**src/rtl/branch_cond_unit.sv**
```systemverilog
// Branch condition unit: counts compares in flight, latches returned comparator flags,
// and resolves one branch at a time over a valid/ready handshake once all older compares return.
module branch_cond_unit #(
  parameter int ADDR_W  = 32,
  parameter int PEND_W  = 3,
  parameter int TIMEOUT = 64
) (
  input  logic              clk,
  input  logic              rst,
  input  logic              cmp_issue,
  input  logic              flag_valid,
  input  logic              flag_equal,
  input  logic              flag_z,
  input  logic              flag_n,
  input  logic              br_valid,
  output logic              br_ready,
  input  logic [2:0]        br_cond,
  input  logic [ADDR_W-1:0] br_target,
  output logic              res_valid,
  input  logic              res_ready,
  output logic              res_taken,
  output logic [ADDR_W-1:0] res_target,
  output logic              res_err,
  output logic              err_sticky
);

  localparam int                WCNT_W    = (TIMEOUT > 2) ? $clog2(TIMEOUT) : 1;
  localparam logic [PEND_W-1:0] PEND_MAX  = {PEND_W{1'b1}};
  localparam logic [WCNT_W-1:0] WAIT_LAST = WCNT_W'(TIMEOUT - 1);

  typedef enum logic [1:0] {S_IDLE, S_WAIT, S_RESP} state_t;

  state_t              r_state;
  state_t              w_state_next;
  logic [PEND_W-1:0]   r_pend;
  logic [PEND_W-1:0]   w_pend_next;
  logic                w_cnt_err;
  logic                r_flag_eq;
  logic                r_flag_z;
  logic                r_flag_n;
  logic [2:0]          r_cond;
  logic [ADDR_W-1:0]   r_target;
  logic [WCNT_W-1:0]   r_wait;
  logic                r_res_valid;
  logic                r_res_taken;
  logic                r_res_err;
  logic                r_err_sticky;
  logic                w_accept;
  logic                w_resolve;
  logic                w_timeout;
  logic                w_cond_met;

  assign br_ready   = (r_state == S_IDLE);
  assign w_accept   = br_valid && (r_state == S_IDLE);
  assign res_valid  = r_res_valid;
  assign res_taken  = r_res_taken;
  assign res_target = r_target;
  assign res_err    = r_res_err;
  assign err_sticky = r_err_sticky;

  // Simultaneous issue and return cancel; underflow and overflow hold the count and flag an error.
  always_comb begin
    w_pend_next = r_pend;
    w_cnt_err   = 1'b0;
    if (cmp_issue && !flag_valid) begin
      if (r_pend == PEND_MAX) w_cnt_err = 1'b1;
      else                    w_pend_next = r_pend + 1'b1;
    end else if (flag_valid && !cmp_issue) begin
      if (r_pend == '0) w_cnt_err = 1'b1;
      else              w_pend_next = r_pend - 1'b1;
    end
  end

  always_comb begin
    w_cond_met = 1'b0;
    case (r_cond)
      3'b000:  w_cond_met = 1'b1;
      3'b001:  w_cond_met = r_flag_eq;
      3'b010:  w_cond_met = !r_flag_eq;
      3'b011:  w_cond_met = r_flag_z;
      3'b100:  w_cond_met = !r_flag_z;
      3'b101:  w_cond_met = r_flag_n;
      3'b110:  w_cond_met = !r_flag_n;
      default: w_cond_met = 1'b0;
    endcase
  end

  always_comb begin
    w_state_next = r_state;
    w_resolve    = 1'b0;
    w_timeout    = 1'b0;
    case (r_state)
      S_IDLE: if (br_valid) w_state_next = S_WAIT;
      S_WAIT: begin
        // Registered count covers compares issued after the accept as well.
        if (r_pend == '0) begin
          w_state_next = S_RESP;
          w_resolve    = 1'b1;
        end else if (r_wait == WAIT_LAST) begin
          w_state_next = S_RESP;
          w_timeout    = 1'b1;
        end
      end
      S_RESP: if (res_ready) w_state_next = S_IDLE;
      default: w_state_next = S_IDLE;
    endcase
  end

  always_ff @(posedge clk or posedge rst) begin
    if (rst) begin
      r_state      <= S_IDLE;
      r_pend       <= '0;
      r_flag_eq    <= 1'b0;
      r_flag_z     <= 1'b0;
      r_flag_n     <= 1'b0;
      r_cond       <= 3'b000;
      r_target     <= '0;
      r_wait       <= '0;
      r_res_valid  <= 1'b0;
      r_res_taken  <= 1'b0;
      r_res_err    <= 1'b0;
      r_err_sticky <= 1'b0;
    end else begin
      r_state <= w_state_next;
      r_pend  <= w_pend_next;
      if (w_cnt_err) r_err_sticky <= 1'b1;
      if (flag_valid) begin
        r_flag_eq <= flag_equal;
        r_flag_z  <= flag_z;
        r_flag_n  <= flag_n;
      end
      if (w_accept) begin
        r_cond      <= br_cond;
        r_target    <= br_target;
        r_wait      <= '0;
        r_res_taken <= 1'b0;
        r_res_err   <= 1'b0;
      end
      if (r_state == S_WAIT) r_wait <= r_wait + 1'b1;
      if (w_resolve) begin
        r_res_valid <= 1'b1;
        r_res_taken <= w_cond_met;
      end
      if (w_timeout) begin
        r_res_valid <= 1'b1;
        r_res_taken <= 1'b0;
        r_res_err   <= 1'b1;
      end
      if ((r_state == S_RESP) && res_ready) r_res_valid <= 1'b0;
    end
  end

endmodule
```
**config.mk**
```make
export PLATFORM = asap7
export DESIGN_NAME = branch_cond_unit
export DESIGN_NICKNAME = d
export VERILOG_FILES = /design/src/rtl/branch_cond_unit.sv
export SDC_FILE = /design/constraint.sdc
export NUM_CORES = 1
export LEC_CHECK = 0
export BUFFER_PORTS_ARGS = -buffer_cell BUFx2_ASAP7_75t_R
export CAP_MARGIN = 10
export CORE_ASPECT_RATIO = 0.6
export CORE_MARGIN = 1.5
export CORE_UTILIZATION = 57
export CORNER = TC
export CTS_CLUSTER_SIZE = 25
export DETAILED_ROUTE_END_ITERATION = 16
export GPL_TIMING_DRIVEN = 1
export MAX_ROUTING_LAYER = M5
export PLACE_DENSITY = 0.92
export SYNTH_ARGS = -nofsm -noshare
export SYNTH_HDL_FRONTEND = slang
export SYNTH_SLANG_ARGS = --single-unit
export TNS_END_PERCENT = 20
```
**constraint.sdc**
```tcl
# times in ps, capacitances in fF
create_clock -name clk -period 520 [get_ports clk]
set_input_delay 26 -clock clk [delete_from_list [all_inputs] [get_ports clk]]
set_output_delay 26 -clock clk [all_outputs]
set_load 10 [all_outputs]
```
# Word-level counts from Yosys, hierarchy flattened
# Index checks and enable logic that the tools add are counted.
dict set report word_totals {
  reg_bits 53
  in_bits 44
  out_inout_bits 37
  wordCells 76
}
dict set report classes {
  add_sub_neg 3
  n_eq_ne 15
  mux 27
  reduce_logical 19
}
# operator count
set op_table {}
lappend op_table {{$mux W1} 15}
lappend op_table {{$eq A3 B3 Y1 const B} 4}
lappend op_table {{$mux W3} 4}
lappend op_table {{$mux W6} 2}
lappend op_table {{$mux W2} 4}
lappend op_table {{$ne A2 B2 Y1 const B} 4}
lappend op_table {{$pmux W1 S7} 1}
lappend op_table {{$add A6 B1 Y6 const B} 1}
lappend op_table {{$eq A3 B2 Y1 const B} 2}
lappend op_table {{$eq A6 B6 Y1 const B} 1}
lappend op_table {{$logic_not A3 Y1} 2}
lappend op_table {{$pmux W2 S3} 1}
lappend op_table {{$reduce_and A3 Y1} 2}
lappend op_table {{$reduce_bool A2 Y1} 3}
lappend op_table {{$reduce_bool A3 Y1} 2}
lappend op_table {{$logic_not A1 Y1} 5}
lappend op_table {{$logic_and A1 B1 Y1} 4}
lappend op_table {{$add A3 B1 Y3 const B} 1}
lappend op_table {{$eq A3 B1 Y1 const B} 1}
lappend op_table {{$ne A3 B3 Y1 const B} 1}
lappend op_table {{$sub A3 B1 Y3 const B} 1}
lappend op_table {{$eq A2 B1 Y1 const B} 1}
lappend op_table {{$eq A2 B2 Y1 const B} 1}
lappend op_table {{$logic_not A2 Y1} 1}

# Longest topological paths before layout
# Gate-level depths: netlist of run 1.
dict set report logic_depth {
  ltp_word 6
  ltp_mapped 6
  depth_no_buf 4
}

# Least setup slack after synthesis of run 1
# No wires, ideal clock.
dict set report synth_timing {
  path_kind {register -> register}
  startpoint {register r_state[1]}
  endpoint {register r_cond[0]}
  setup_time_ps 18.8
  t_arrival_ps 208.6
  required_ps 501.2
  path_slack_ps 292.6
  stages_incl_launch_ff 6
  n_path_buf 2
  period_less_slack_ps 227.4
  path_cell_list {DFFASRHQNx1 > AND2x4 > NAND2x1 > BUFx3 > BUFx3 > OA21x2}
}
dict set report synth_between {
  elab_chain_len 2
}
# element line_no
set synth_rtl {}
lappend synth_rtl {{start: declaration} 33} ;# state_t r_state;
lappend synth_rtl {{start signal: assignment} 124} ;# r_state <= w_state_next;
lappend synth_rtl {{$logic_not A2 Y1} --}
lappend synth_rtl {{net br_ready} 16} ;# output logic br_ready,
lappend synth_rtl {{$logic_and A1 B1 Y1} 54} ;# assign w_accept = br_valid && (r_state == S_IDLE);
lappend synth_rtl {{end signal: assignment} 133} ;# r_cond <= br_cond;
lappend synth_rtl {{end: declaration} 41} ;# logic [2:0] r_cond;
# The timed path passes the listed nets, and every way through them passes these cells.
# A chain may end at the register's enable or synchronous reset.

# Worst setup path in the final report of run 1
dict set report layout_timing {
  startpoint {register r_state[0]}
  endpoint {register r_wait[3]}
}
dict set report layout_between {
  elab_chain_len 3
  elab_cells_between_ends 5
  classes_between {eq/ne: 1; mux: 1; reduce/logical: 3}
}
# element line_no
set layout_rtl {}
lappend layout_rtl {{$logic_not A2 Y1} 54}
lappend layout_rtl {{$logic_and A1 B1 Y1} 54}
lappend layout_rtl {{$reduce_bool A2 Y1 (no line)} --}
lappend layout_rtl {{end signal: assignment} 139} ;# if (r_state == S_WAIT) r_wait <= r_wait + 1'b1;
lappend layout_rtl {{end: declaration} 43} ;# logic [WCNT_W-1:0] r_wait;
# Several ways; a longest one is shown, not always the timed one.

==> flow_metrics.env, run 1 <==
export IMPL_cp_startpoint="r_state[0]$_DFFE_PP0P_"
export IMPL_cts_repair_resize_count=0
export IMPL_grt_max_degree=54
export IMPL_viasPerCell=6.15
export IMPL_synth_top_cell_by_area="DFFASRHQNx1"
export IMPL_finalCritPeriodShare_pct=60.2
export IMPL_placed_area_um2=46.1
export IMPL_grt_usage_pct=11.8
export IMPL_yosysWarnings=1
export IMPL_stdcell_count=510
export IMPL_rsz0062_at_grt="no"
export IMPL_drt_pass1_iterations=4
export IMPL_required_ps=563
export IMPL_h_tree_depth=2
export IMPL_row_count=22
export IMPL_finalSetupTns_ps=0
export IMPL_layout_commonest_cell="BUFx2"
export IMPL_drc=0
export IMPL_hold_viol_final=0
export IMPL_rrSetupSlack_ps=207
export IMPL_p_int_w=0.000389
export IMPL_ys_ff_latch=53
export IMPL_core_um2=61.9
export IMPL_switching_share_pct=45.7
export IMPL_p_comb_share_pct=59.4
export IMPL_grt_pass1_wl_mm=1.47
export IMPL_drt_wirelength_per_cell_um=1.83
export IMPL_dp_slack_ps=223
export IMPL_first_iter_violations=93
export IMPL_drv_slew=0
export IMPL_nFillCells=209
export IMPL_fin_ws_ps=207
export IMPL_synth_comb_area_leader="simple AND/OR/NAND/NOR gates"
export IMPL_tightest_slew_ps=250
export IMPL_async_reset_ff_share_pct=100
export IMPL_initial_core_util_pct=60.8
export IMPL_ys_seq_area_share_pct=53.4
export IMPL_max_clock_path_buffers=2
export IMPL_grt_overflow=0
export IMPL_final_cell_area_um2=52.7
export IMPL_diodes=0
export IMPL_top_level_ports=81
export IMPL_vdd_drop_max_mv=10.4
export IMPL_critPathArrivalTime_ps=357
export IMPL_relSlewSlack_pct=21.7
export IMPL_die_w_um=13.5
export IMPL_clkTransAtPathRegs_ps=44
export IMPL_die_h_um=9.29
export IMPL_rr_startpoint="r_state[0]$_DFFE_PP0P_"
export IMPL_critPathKind="reg2reg"
export IMPL_portBuffers=80
export IMPL_synth_xor_xnor_area_share_pct=0.426
export IMPL_drt_total_wl_um=933
export IMPL_dr_wl_m3_um=473
export IMPL_netlist_instances=258
export IMPL_synth_fa_ha_area_share_pct=0
export IMPL_clock_sinks=53
export IMPL_clock_fmax_ghz=3.19
export IMPL_clkLatencyLatePin_ps=59
export IMPL_placedCellCount=423
export IMPL_grt_pass1_vias=3032
export IMPL_drive_gt1_share_pct=55.4
export IMPL_regArea_um2=20.1
export IMPL_cts_tree="built"
export IMPL_crit_chain="AND2x4 > NAND2x1 > BUFx3 > OA211x2 > AO21x1"
export IMPL_drt_m2_wl_um=277
export IMPL_cpMaxStageDelayCell="DFFASRHQNx1"
export IMPL_hold_path_class="in2reg"
export IMPL_yosys_area_share_simple_pct=19.4
export IMPL_min_delay_start="res_ready"
export IMPL_synth_top_area_share_pct=53.4
export IMPL_synth_area_um2=37.6
export IMPL_syn_avg_cell_area_um2=0.146
export IMPL_fin_nets=509
export IMPL_synth_compound_area_share_pct=17.9
export IMPL_p_per_area_nw_per_um2=13600
export IMPL_synthFlopType="DFFASRHQNx1"
export IMPL_mostFrequentLayoutCells="BUFx2, DFFASRHQNx1, TIEHIx1"
export IMPL_cp_max_fo=22
export IMPL_num_vias=3138
export IMPL_critPathLaunchType="register"
export IMPL_antenna_left=0
export IMPL_cts_root_buf="BUFx2"
export IMPL_setup_violations=0
export IMPL_routabilityCongestion=0.568
export IMPL_place_hpwl_um=609
export IMPL_cp_end_kind="register"
export IMPL_finalCriticalPeriod_ps=313
export IMPL_syn2layout_area_growth_pct=40.0
export IMPL_fin_skew_ps=6.74
export IMPL_multi_input_area_um2=14.2
export IMPL_maxCapViolCount=0
export IMPL_die_area_um2=125
export IMPL_total_leakage_power_nw=36.7
export IMPL_outcome="completed"
export IMPL_ys_top_cells_by_area="DFFASRHQNx1, OA21x2, OR2x2"
export IMPL_switching_power_w=0.000328
export IMPL_seqPwrFrac_pct=31.8
export IMPL_clkPwrFrac_pct=8.8
export IMPL_ys_types=31
export IMPL_route_m4_wl_um=131
export IMPL_max_stage_delay_ps=94
export IMPL_cts_made_buffers=5
==> synth_stat cells, types with 2 or more instances <==
library cell / count
AND3x1: 3
AND2x2: 2
BUFx2: 4
OR4x1: 4
OR3x1: 10
NAND2x1: 12
OAI21x1: 3
DFFASRHQNx1: 53
BUFx3: 6
AND4x1: 3
NOR2x1: 5
INVx1: 49
AOI21x1: 2
OA211x2: 4
BUFx4f: 2
OR2x2: 36
AO21x1: 6
OAI22x1: 2
OA21x2: 40
==> worst paths after layout <==
kind	end	depth (start not counted)
min reg2reg	res_valid$_DFFE_PP0P_	1
min	r_state[1]$_DFFE_PP0P_	4
min in group asynchronous	res_target[6]$_DFFE_PP0P_	2
max reg2reg	r_wait[3]$_DFFE_PP0P_	5
max	r_wait[3]$_DFFE_PP0P_	5
max in group asynchronous	res_target[31]$_DFFE_PP0P_	2
==> power by group through the flow <==
stage | logic (W) | registers (W) | clock network [W]
6_report | 0.000426 | 0.000228 | 0.0000632
5_1_grt | 0.000438 | 0.000230 | 0.0000664
4_1_cts | 0.000422 | 0.000226 | 0.0000633
3_5_place_dp | 0.000411 | 0.000231 | 0
3_3_place_gp | 0.000407 | 0.000230 | 0
2_1_floorplan | 0.000355 | 0.000222 | 0
==> metrics by stage <==
stage                     hold slack [ps]  util (%)  power [W]
after floorplan                      32.6         -   0.000578
after global placement               53.2      74.4   0.000636
after detailed placement             53.3      74.4   0.000643
after CTS                           0.578      85.0   0.000712
after global routing                 1.20      85.1   0.000735
final                                1.88      85.1   0.000717
==> worst max-delay path: cells and delay by family, from the launching register on <==
| kind | cells | cell delay [ps] |
|---|---|---|
| DFF | 1 | 94 |
| AOI/OAI and AO/OA | 2 | 51 |
| and+or+nand+nor | 2 | 92 |
| buffers and inverters | 1 | 57 |
==> timing repair <==
action / 4_1_cts / 5_1_grt
hold buffers: 78 / 1
hold endpoints to repair: 42 / 1
setup buffers: 0 / 0
==> registers in the layout, summed over array words and instances (netlist names) <==
name and flops:
r_flag_z 1, res_target 32, r_flag_n 1, res_taken 1
r_cond 3, r_pend 3, res_err 1, r_flag_eq 1
r_wait 6, r_state 2, err_sticky 1, res_valid 1
==> layout make-up <==
| type | count | area share [%] |
|---|---|---|
| clock buffers | 7 | 1.41 |
| clock inverters | 1 | 0.194 |
| inverters | 50 | 4.26 |
| multi-input cells | 142 | 27.0 |
| flip-flops and latches | 53 | 38.2 |
| well taps | 44 | 2.44 |
| tie cells | 53 | 4.40 |
| repair buffers | 160 | 22.2 |
==> kinds of logic after synthesis <==
group | count (synthesis)
other cells | 1
buf+inv | 62
xor+xnor | 1
flops | 53
simple gates | 79
compound gates | 62
==> layer usage <==
metal / vias to the layer above / global-route usage (%) / part of all wire (%)
M7: - / - / 0
M6: 0 / - / 0
M5: 0 / 3.08 / 5.4
M4: 50 / 3.70 / 14
M3: 281 / 19.1 / 51
M2: 1631 / 18.2 / 30
M1: 1176 / - / -
Power figures use the tool's default switching activity.
==> run 2: changes to the inputs <==
- ABC_AREA: unset -> 1
- CORE_UTILIZATION: 57 -> 53
- PLACE_DENSITY: 0.92 -> 0.87
- clock period: 520 -> 310 ps (I/O delays scaled with it)
==> flow_metrics.env, run 2 <==
export IMPL_hold_viol_final=0
export IMPL_fin_nets=529
export IMPL_initial_core_util_pct=56.2
export IMPL_synthFlopType="DFFASRHQNx1"
export IMPL_top_level_ports=81
export IMPL_syn2layout_area_growth_pct=41.6
export IMPL_async_reset_ff_share_pct=100
export IMPL_grt_overflow=0
export IMPL_cp_max_fo=22
export IMPL_h_tree_depth=2
export IMPL_synth_common_cells="NOR2x1, INVx1, DFFASRHQNx1"
export IMPL_die_w_um=13.9
export IMPL_layout_commonest_cell="BUFx2"
export IMPL_nFillCells=316
export IMPL_syn_avg_cell_area_um2=0.142
export IMPL_finalCritPeriodShare_pct=86.0
export IMPL_core_um2=67.7
export IMPL_maxCapViolCount=0
export IMPL_clock_fmax_ghz=3.75
export IMPL_placed_area_um2=46.9
export IMPL_place_hpwl_um=579
export IMPL_portBuffers=80
export IMPL_setup_violations=0
export IMPL_drt_wirelength_per_cell_um=1.50
export IMPL_power_w=0.00122
export IMPL_drt_total_wl_um=798
export IMPL_finalSetupTns_ps=0
export IMPL_cts_repair_resize_count=0
export IMPL_ys_ff_latch=53
export IMPL_critPathArrivalTime_ps=309
export IMPL_clock_sinks=53
export IMPL_diodes=0
export IMPL_reg2reg_depth=5
export IMPL_grt_pass1_wl_mm=1.32
export IMPL_ys_types=26
export IMPL_die_area_um2=133
export IMPL_viasPerCell=5.56
export IMPL_clkLatencyLatePin_ps=58
export IMPL_drc=0
export IMPL_row_count=23
export IMPL_fin_skew_ps=3.60
export IMPL_tightest_slew_ps=233
export IMPL_max_clock_path_buffers=2
export IMPL_netlist_instances=269
export IMPL_drt_pass1_iterations=3
export IMPL_total_leakage_power_nw=34.6
export IMPL_yosysWarnings=1
export IMPL_hold_path_class="in2async"
export IMPL_finalCriticalPeriod_ps=267
export IMPL_drv_slew=0
export IMPL_p_per_area_nw_per_um2=22500
export IMPL_critPathKind="reg2reg"
export IMPL_grt_max_degree=54
export IMPL_synth_area_um2=38.1
export IMPL_cp_end_kind="register"
export IMPL_ys_top_cells_by_area="DFFASRHQNx1, NOR2x1, AO21x1"
export IMPL_die_h_um=9.57
export IMPL_first_iter_violations=75
export IMPL_vdd_drop_max_mv=18.4
export IMPL_synth_top_cell_by_area="DFFASRHQNx1"
export IMPL_rsz0062_at_grt="no"
export IMPL_ys_seq_area_share_pct=52.8
export IMPL_critPathLaunchType="register"
export IMPL_drive_gt1_share_pct=38.5
export IMPL_required_ps=352
export IMPL_grt_usage_pct=9.66
export IMPL_mostFrequentLayoutCells="BUFx2, NOR2x1, INVx1, DFFASRHQNx1, TIEHIx1"
export IMPL_cts_tree="built"
export IMPL_regArea_um2=20.1
export IMPL_final_cell_area_um2=53.9
export IMPL_clkTransAtPathRegs_ps=28
export IMPL_hold_ws_ps=3.55
export IMPL_routabilityCongestion=0.611
export IMPL_num_vias=2957
export IMPL_grt_pass1_vias=2974
export IMPL_cts_made_buffers=5
export IMPL_largest_reg_flops=32
export IMPL_cts_root_buf="BUFx4"
export IMPL_outcome="completed"
export IMPL_multi_input_area_um2=14.5
export IMPL_antenna_left=0
export IMPL_yosysMostFrequentCell="NOR2x1"
export IMPL_relSlewSlack_pct=27.1
export IMPL_synth_top_area_share_pct=52.8
run 2: what timing repair did:
item	in CTS	in global routing
setup buffers	0	0
setup endpoints to repair	0	0
hold endpoints to repair	42	0
hold buffers	82	0
run 2: kinds of logic after synthesis:
group,share of synthesized area [%]
flip-flops,52.8
AO/OA/AOI/OAI,15.7
AND/OR/NAND/NOR,21.5
buffers and inverters,9.04
other,0.115
XOR/XNOR,0.881
run 2: metal layers:
layer	vias to the layer above	routed length [um]	global-route usage [%]
M1	1192	-	-
M2	1544	310	16.4
M3	175	376	15.2
M4	46	70	2.46
M5	0	41	1.98
M6	0	0	-
M7	-	0	-
run 2: final cells by class:
cell class              count  share of cell area, %
inverters                  56                   4.62
repair buffers            165                   22.6
flip-flops and latches     53                   37.3
multi-input cells         151                   26.9
tie cells                  53                   4.30
clock buffers               8                   1.84
well taps                  46                   2.49
run 2: power breakdown:
part / internal [W] / total [W] / leakage (nW) / switching, W
clock network: 0.0000595 / 0.000121 / 1.28 / 0.0000612
logic: 0.000227 / 0.000698 / 24.3 / 0.000471
registers: 0.000316 / 0.000396 / 8.96 / 0.0000801
run 2: metrics by stage:
| step | instances | setup WS [ps] | utilization [%] |
|---|---|---|---|
| after floorplan | 321 | 87.5 | - |
| after global placement | 442 | 57.8 | 69.3 |
| after detailed placement | 442 | 51.0 | 69.3 |
| after CTS | 532 | 46.3 | 79.6 |
| after global routing | 532 | 33.4 | 79.6 |
| final | 532 | 43.5 | 79.6 |
run 2: path summary, 6_finish.rpt:
| check | slack (ps) | start | to |
|---|---|---|---|
| worst max-delay path | 43 | r_state[0]$_DFFE_PP0P_ | res_target[0]$_DFFE_PP0P_ |
| worst min-delay path | 4 | rst | res_target[19]$_DFFE_PP0P_ |
| worst max register to register | 43 | r_state[0]$_DFFE_PP0P_ | res_target[0]$_DFFE_PP0P_ |
| worst min register to register | 58 | res_err$_DFFE_PP0P_ | res_err$_DFFE_PP0P_ |
| max in group asynchronous | 255 | rst | res_target[5]$_DFFE_PP0P_ |
| min in group clk | 4 | res_ready | res_valid$_DFFE_PP0P_ |
run 2: critical path, stage by stage (launching register included):
cell,delay [ps]
DFFASRHQNx1,89
NAND2x2,37
NOR2x2,40
BUFx6f,40
NOR2x1,17
AO21x1,19
==> run 3: changes to the inputs <==
- CORE_MARGIN: 1.5 -> 0.5
- GPL_TIMING_DRIVEN: 1 -> unset
- clock period: 310 -> 302 ps (I/O delays scaled with it)
==> flow_metrics.env, run 3 (synthesized netlist as in run 2, its figures left out) <==
export IMPL_drc=0
export IMPL_core_um2=70.3
export IMPL_placed_area_um2=46.9
export IMPL_top_level_ports=81
export IMPL_drt_pass1_iterations=4
export IMPL_max_clock_path_buffers=2
export IMPL_post_cts_setup_buffers=0
export IMPL_portBuffers=80
export IMPL_regArea_um2=20.1
export IMPL_die_area_um2=90.3
export IMPL_routabilityCongestion=0.595
export IMPL_antenna_left=0
export IMPL_tightest_slew_ps=238
export IMPL_finalSetupTns_ps=0
export IMPL_num_vias=3010
export IMPL_die_w_um=11.9
export IMPL_first_iter_violations=18
export IMPL_seqPwrFrac_pct=32.9
export IMPL_cp_max_fo=48
export IMPL_rrSetupSlack_ps=39
export IMPL_grt_max_degree=54
export IMPL_clock_fmax_ghz=3.80
export IMPL_h_tree_depth=2
export IMPL_drv_slew=0
export IMPL_syn2layout_area_growth_pct=41.2
export IMPL_drt_total_wl_um=752
export IMPL_setup_violations=0
export IMPL_ctsHoldBuffers=82
export IMPL_diodes=0
export IMPL_cts_root_buf="BUFx4"
export IMPL_critPathLaunchType="register"
export IMPL_p_comb_share_pct=57.6
export IMPL_critPathKind="reg2reg"
export IMPL_multi_input_area_um2=14.5
export IMPL_grt_pass1_wl_mm=1.28
export IMPL_rsz0062_at_grt="no"
export IMPL_outcome="completed"
export IMPL_drive_gt1_share_pct=38.4
export IMPL_fin_skew_ps=4.61
export IMPL_clkLatencyLatePin_ps=59
export IMPL_grt_usage_pct=14.2
export IMPL_viasPerCell=5.65
export IMPL_dp_slack_ps=48.8
export IMPL_switching_share_pct=51.3
export IMPL_critPathArrivalTime_ps=305
export IMPL_maxCapViolCount=0
export IMPL_cts_repair_resize_count=0
export IMPL_hold_path_class="in2async"
export IMPL_drt_wirelength_per_cell_um=1.41
export IMPL_nFillCells=317
export IMPL_total_leakage_power_nw=34.2
export IMPL_grt_overflow=0
export IMPL_p_per_area_nw_per_um2=23000
export IMPL_clock_sinks=53
export IMPL_finalCriticalPeriod_ps=263
export IMPL_r2r_end="res_target[24]$_DFFE_PP0P_"
export IMPL_required_ps=344
export IMPL_reg2reg_depth=5
export IMPL_crit_chain="NAND2x2 > NOR2x2 > BUFx6f > NOR2x1 > AO21x1"
export IMPL_layout_commonest_cell="BUFx2"
export IMPL_clkTransAtPathRegs_ps=30
export IMPL_path_buf_inv=1
export IMPL_rr_startpoint="r_state[0]$_DFFE_PP0P_"
export IMPL_largest_reg_flops=32
export IMPL_final_cell_area_um2=53.8
export IMPL_p_int_w=0.000603
export IMPL_fin_ws_ps=38.6
export IMPL_fin_nets=528
export IMPL_initial_core_util_pct=54.1
export IMPL_place_hpwl_um=492
export IMPL_finalCritPeriodShare_pct=87.2
export IMPL_cts_tree="built"
export IMPL_hold_viol_final=0
export IMPL_relSlewSlack_pct=25.7
export IMPL_cp_end_kind="register"
export IMPL_row_count=24
export IMPL_die_h_um=7.57
export IMPL_cts_made_buffers=5
export IMPL_worst_path_dominant_cell_family="flip-flops"
export IMPL_max_stage_delay_ps=90
export IMPL_vdd_drop_max_mv=13.3
export IMPL_grt_pass1_vias=2987
export IMPL_clkPwrFrac_pct=9.5
export IMPL_cpMaxStageDelayCell="DFFASRHQNx1"
export IMPL_switching_power_w=0.000634
export IMPL_mostFrequentLayoutCells="BUFx2, NOR2x1, INVx1, DFFASRHQNx1, TIEHIx1"
## run 3: cell count changes in the layout (fill, tap and decap cells not counted), sizes merged
cell	before	now
BUF	173	170
INV	56	58
## run 3: layer usage
| layer | up-vias | wire length [um] | track usage, % |
|---|---|---|---|
| M1 | 1190 | - | - |
| M2 | 1563 | 270 | 25.1 |
| M3 | 202 | 378 | 22.3 |
| M4 | 55 | 73 | 3.13 |
| M5 | 0 | 30 | 3.06 |
| M6 | 0 | 0 | - |
| M7 | - | 0 | - |
## run 3: power by group through the flow
| stage | clock network [W] | registers [W] | logic, W |
|---|---|---|---|
| 2_1_floorplan | 0 | 0.000403 | 0.000589 |
| 3_3_place_gp | 0 | 0.000411 | 0.000680 |
| 3_5_place_dp | 0 | 0.000412 | 0.000691 |
| 4_1_cts | 0.000119 | 0.000406 | 0.000709 |
| 5_1_grt | 0.000123 | 0.000412 | 0.000735 |
| 6_report | 0.000118 | 0.000406 | 0.000712 |
## run 3: final cells by class
| class | instances | share of cell area (%) |
|---|---|---|
| clock buffer | 6 | 1.33 |
| clock inverter | 2 | 0.380 |
| inverter | 56 | 4.64 |
| multi-input combinational | 151 | 27.0 |
| sequential | 53 | 37.4 |
| tap | 48 | 2.60 |
| tie | 53 | 4.31 |
| timing repair buffer | 164 | 22.4 |
## run 3: how the worst max path moves through the flow
stage	slack, ps	depth (start not counted)	start	end
finish	39	5	r_state[0]$_DFFE_PP0P_	res_target[24]$_DFFE_PP0P_
global route	35	5	r_state[0]$_DFFE_PP0P_	res_target[30]$_DFFE_PP0P_
CTS	44	5	r_state[0]$_DFFE_PP0P_	res_target[3]$_DFFE_PP0P_
detailed placement	49	5	r_state[0]$_DFFE_PP0P_	res_target[3]$_DFFE_PP0P_
global placement	57	5	r_state[0]$_DFFE_PP0P_	res_target[17]$_DFFE_PP0P_
floorplan	79	5	r_state[0]$_DFFE_PP0P_	r_cond[1]$_DFFE_PP0P_
## run 3: stage by stage
| stage | total power (W) | util [%] | hold slack (ps) | instances |
|---|---|---|---|---|
| 3_5_place_dp | 0.00110 | 66.6 | 38.9 | 443 |
| 5_1_grt | 0.00127 | 76.4 | 1.15 | 533 |
| 6_report | 0.00124 | 76.4 | 1.65 | 533 |
| 3_3_place_gp | 0.00109 | 66.6 | 38.9 | 443 |
| 2_1_floorplan | 0.000992 | - | 22.2 | 321 |
| 4_1_cts | 0.00123 | 76.4 | 1.82 | 533 |
## run 3: worst reg2reg max path, stage by stage (launching register included)
cell         delay [ps]
DFFASRHQNx1          90
NAND2x2              38
NOR2x2               26
BUFx6f               43
NOR2x1               31
AO21x1               19
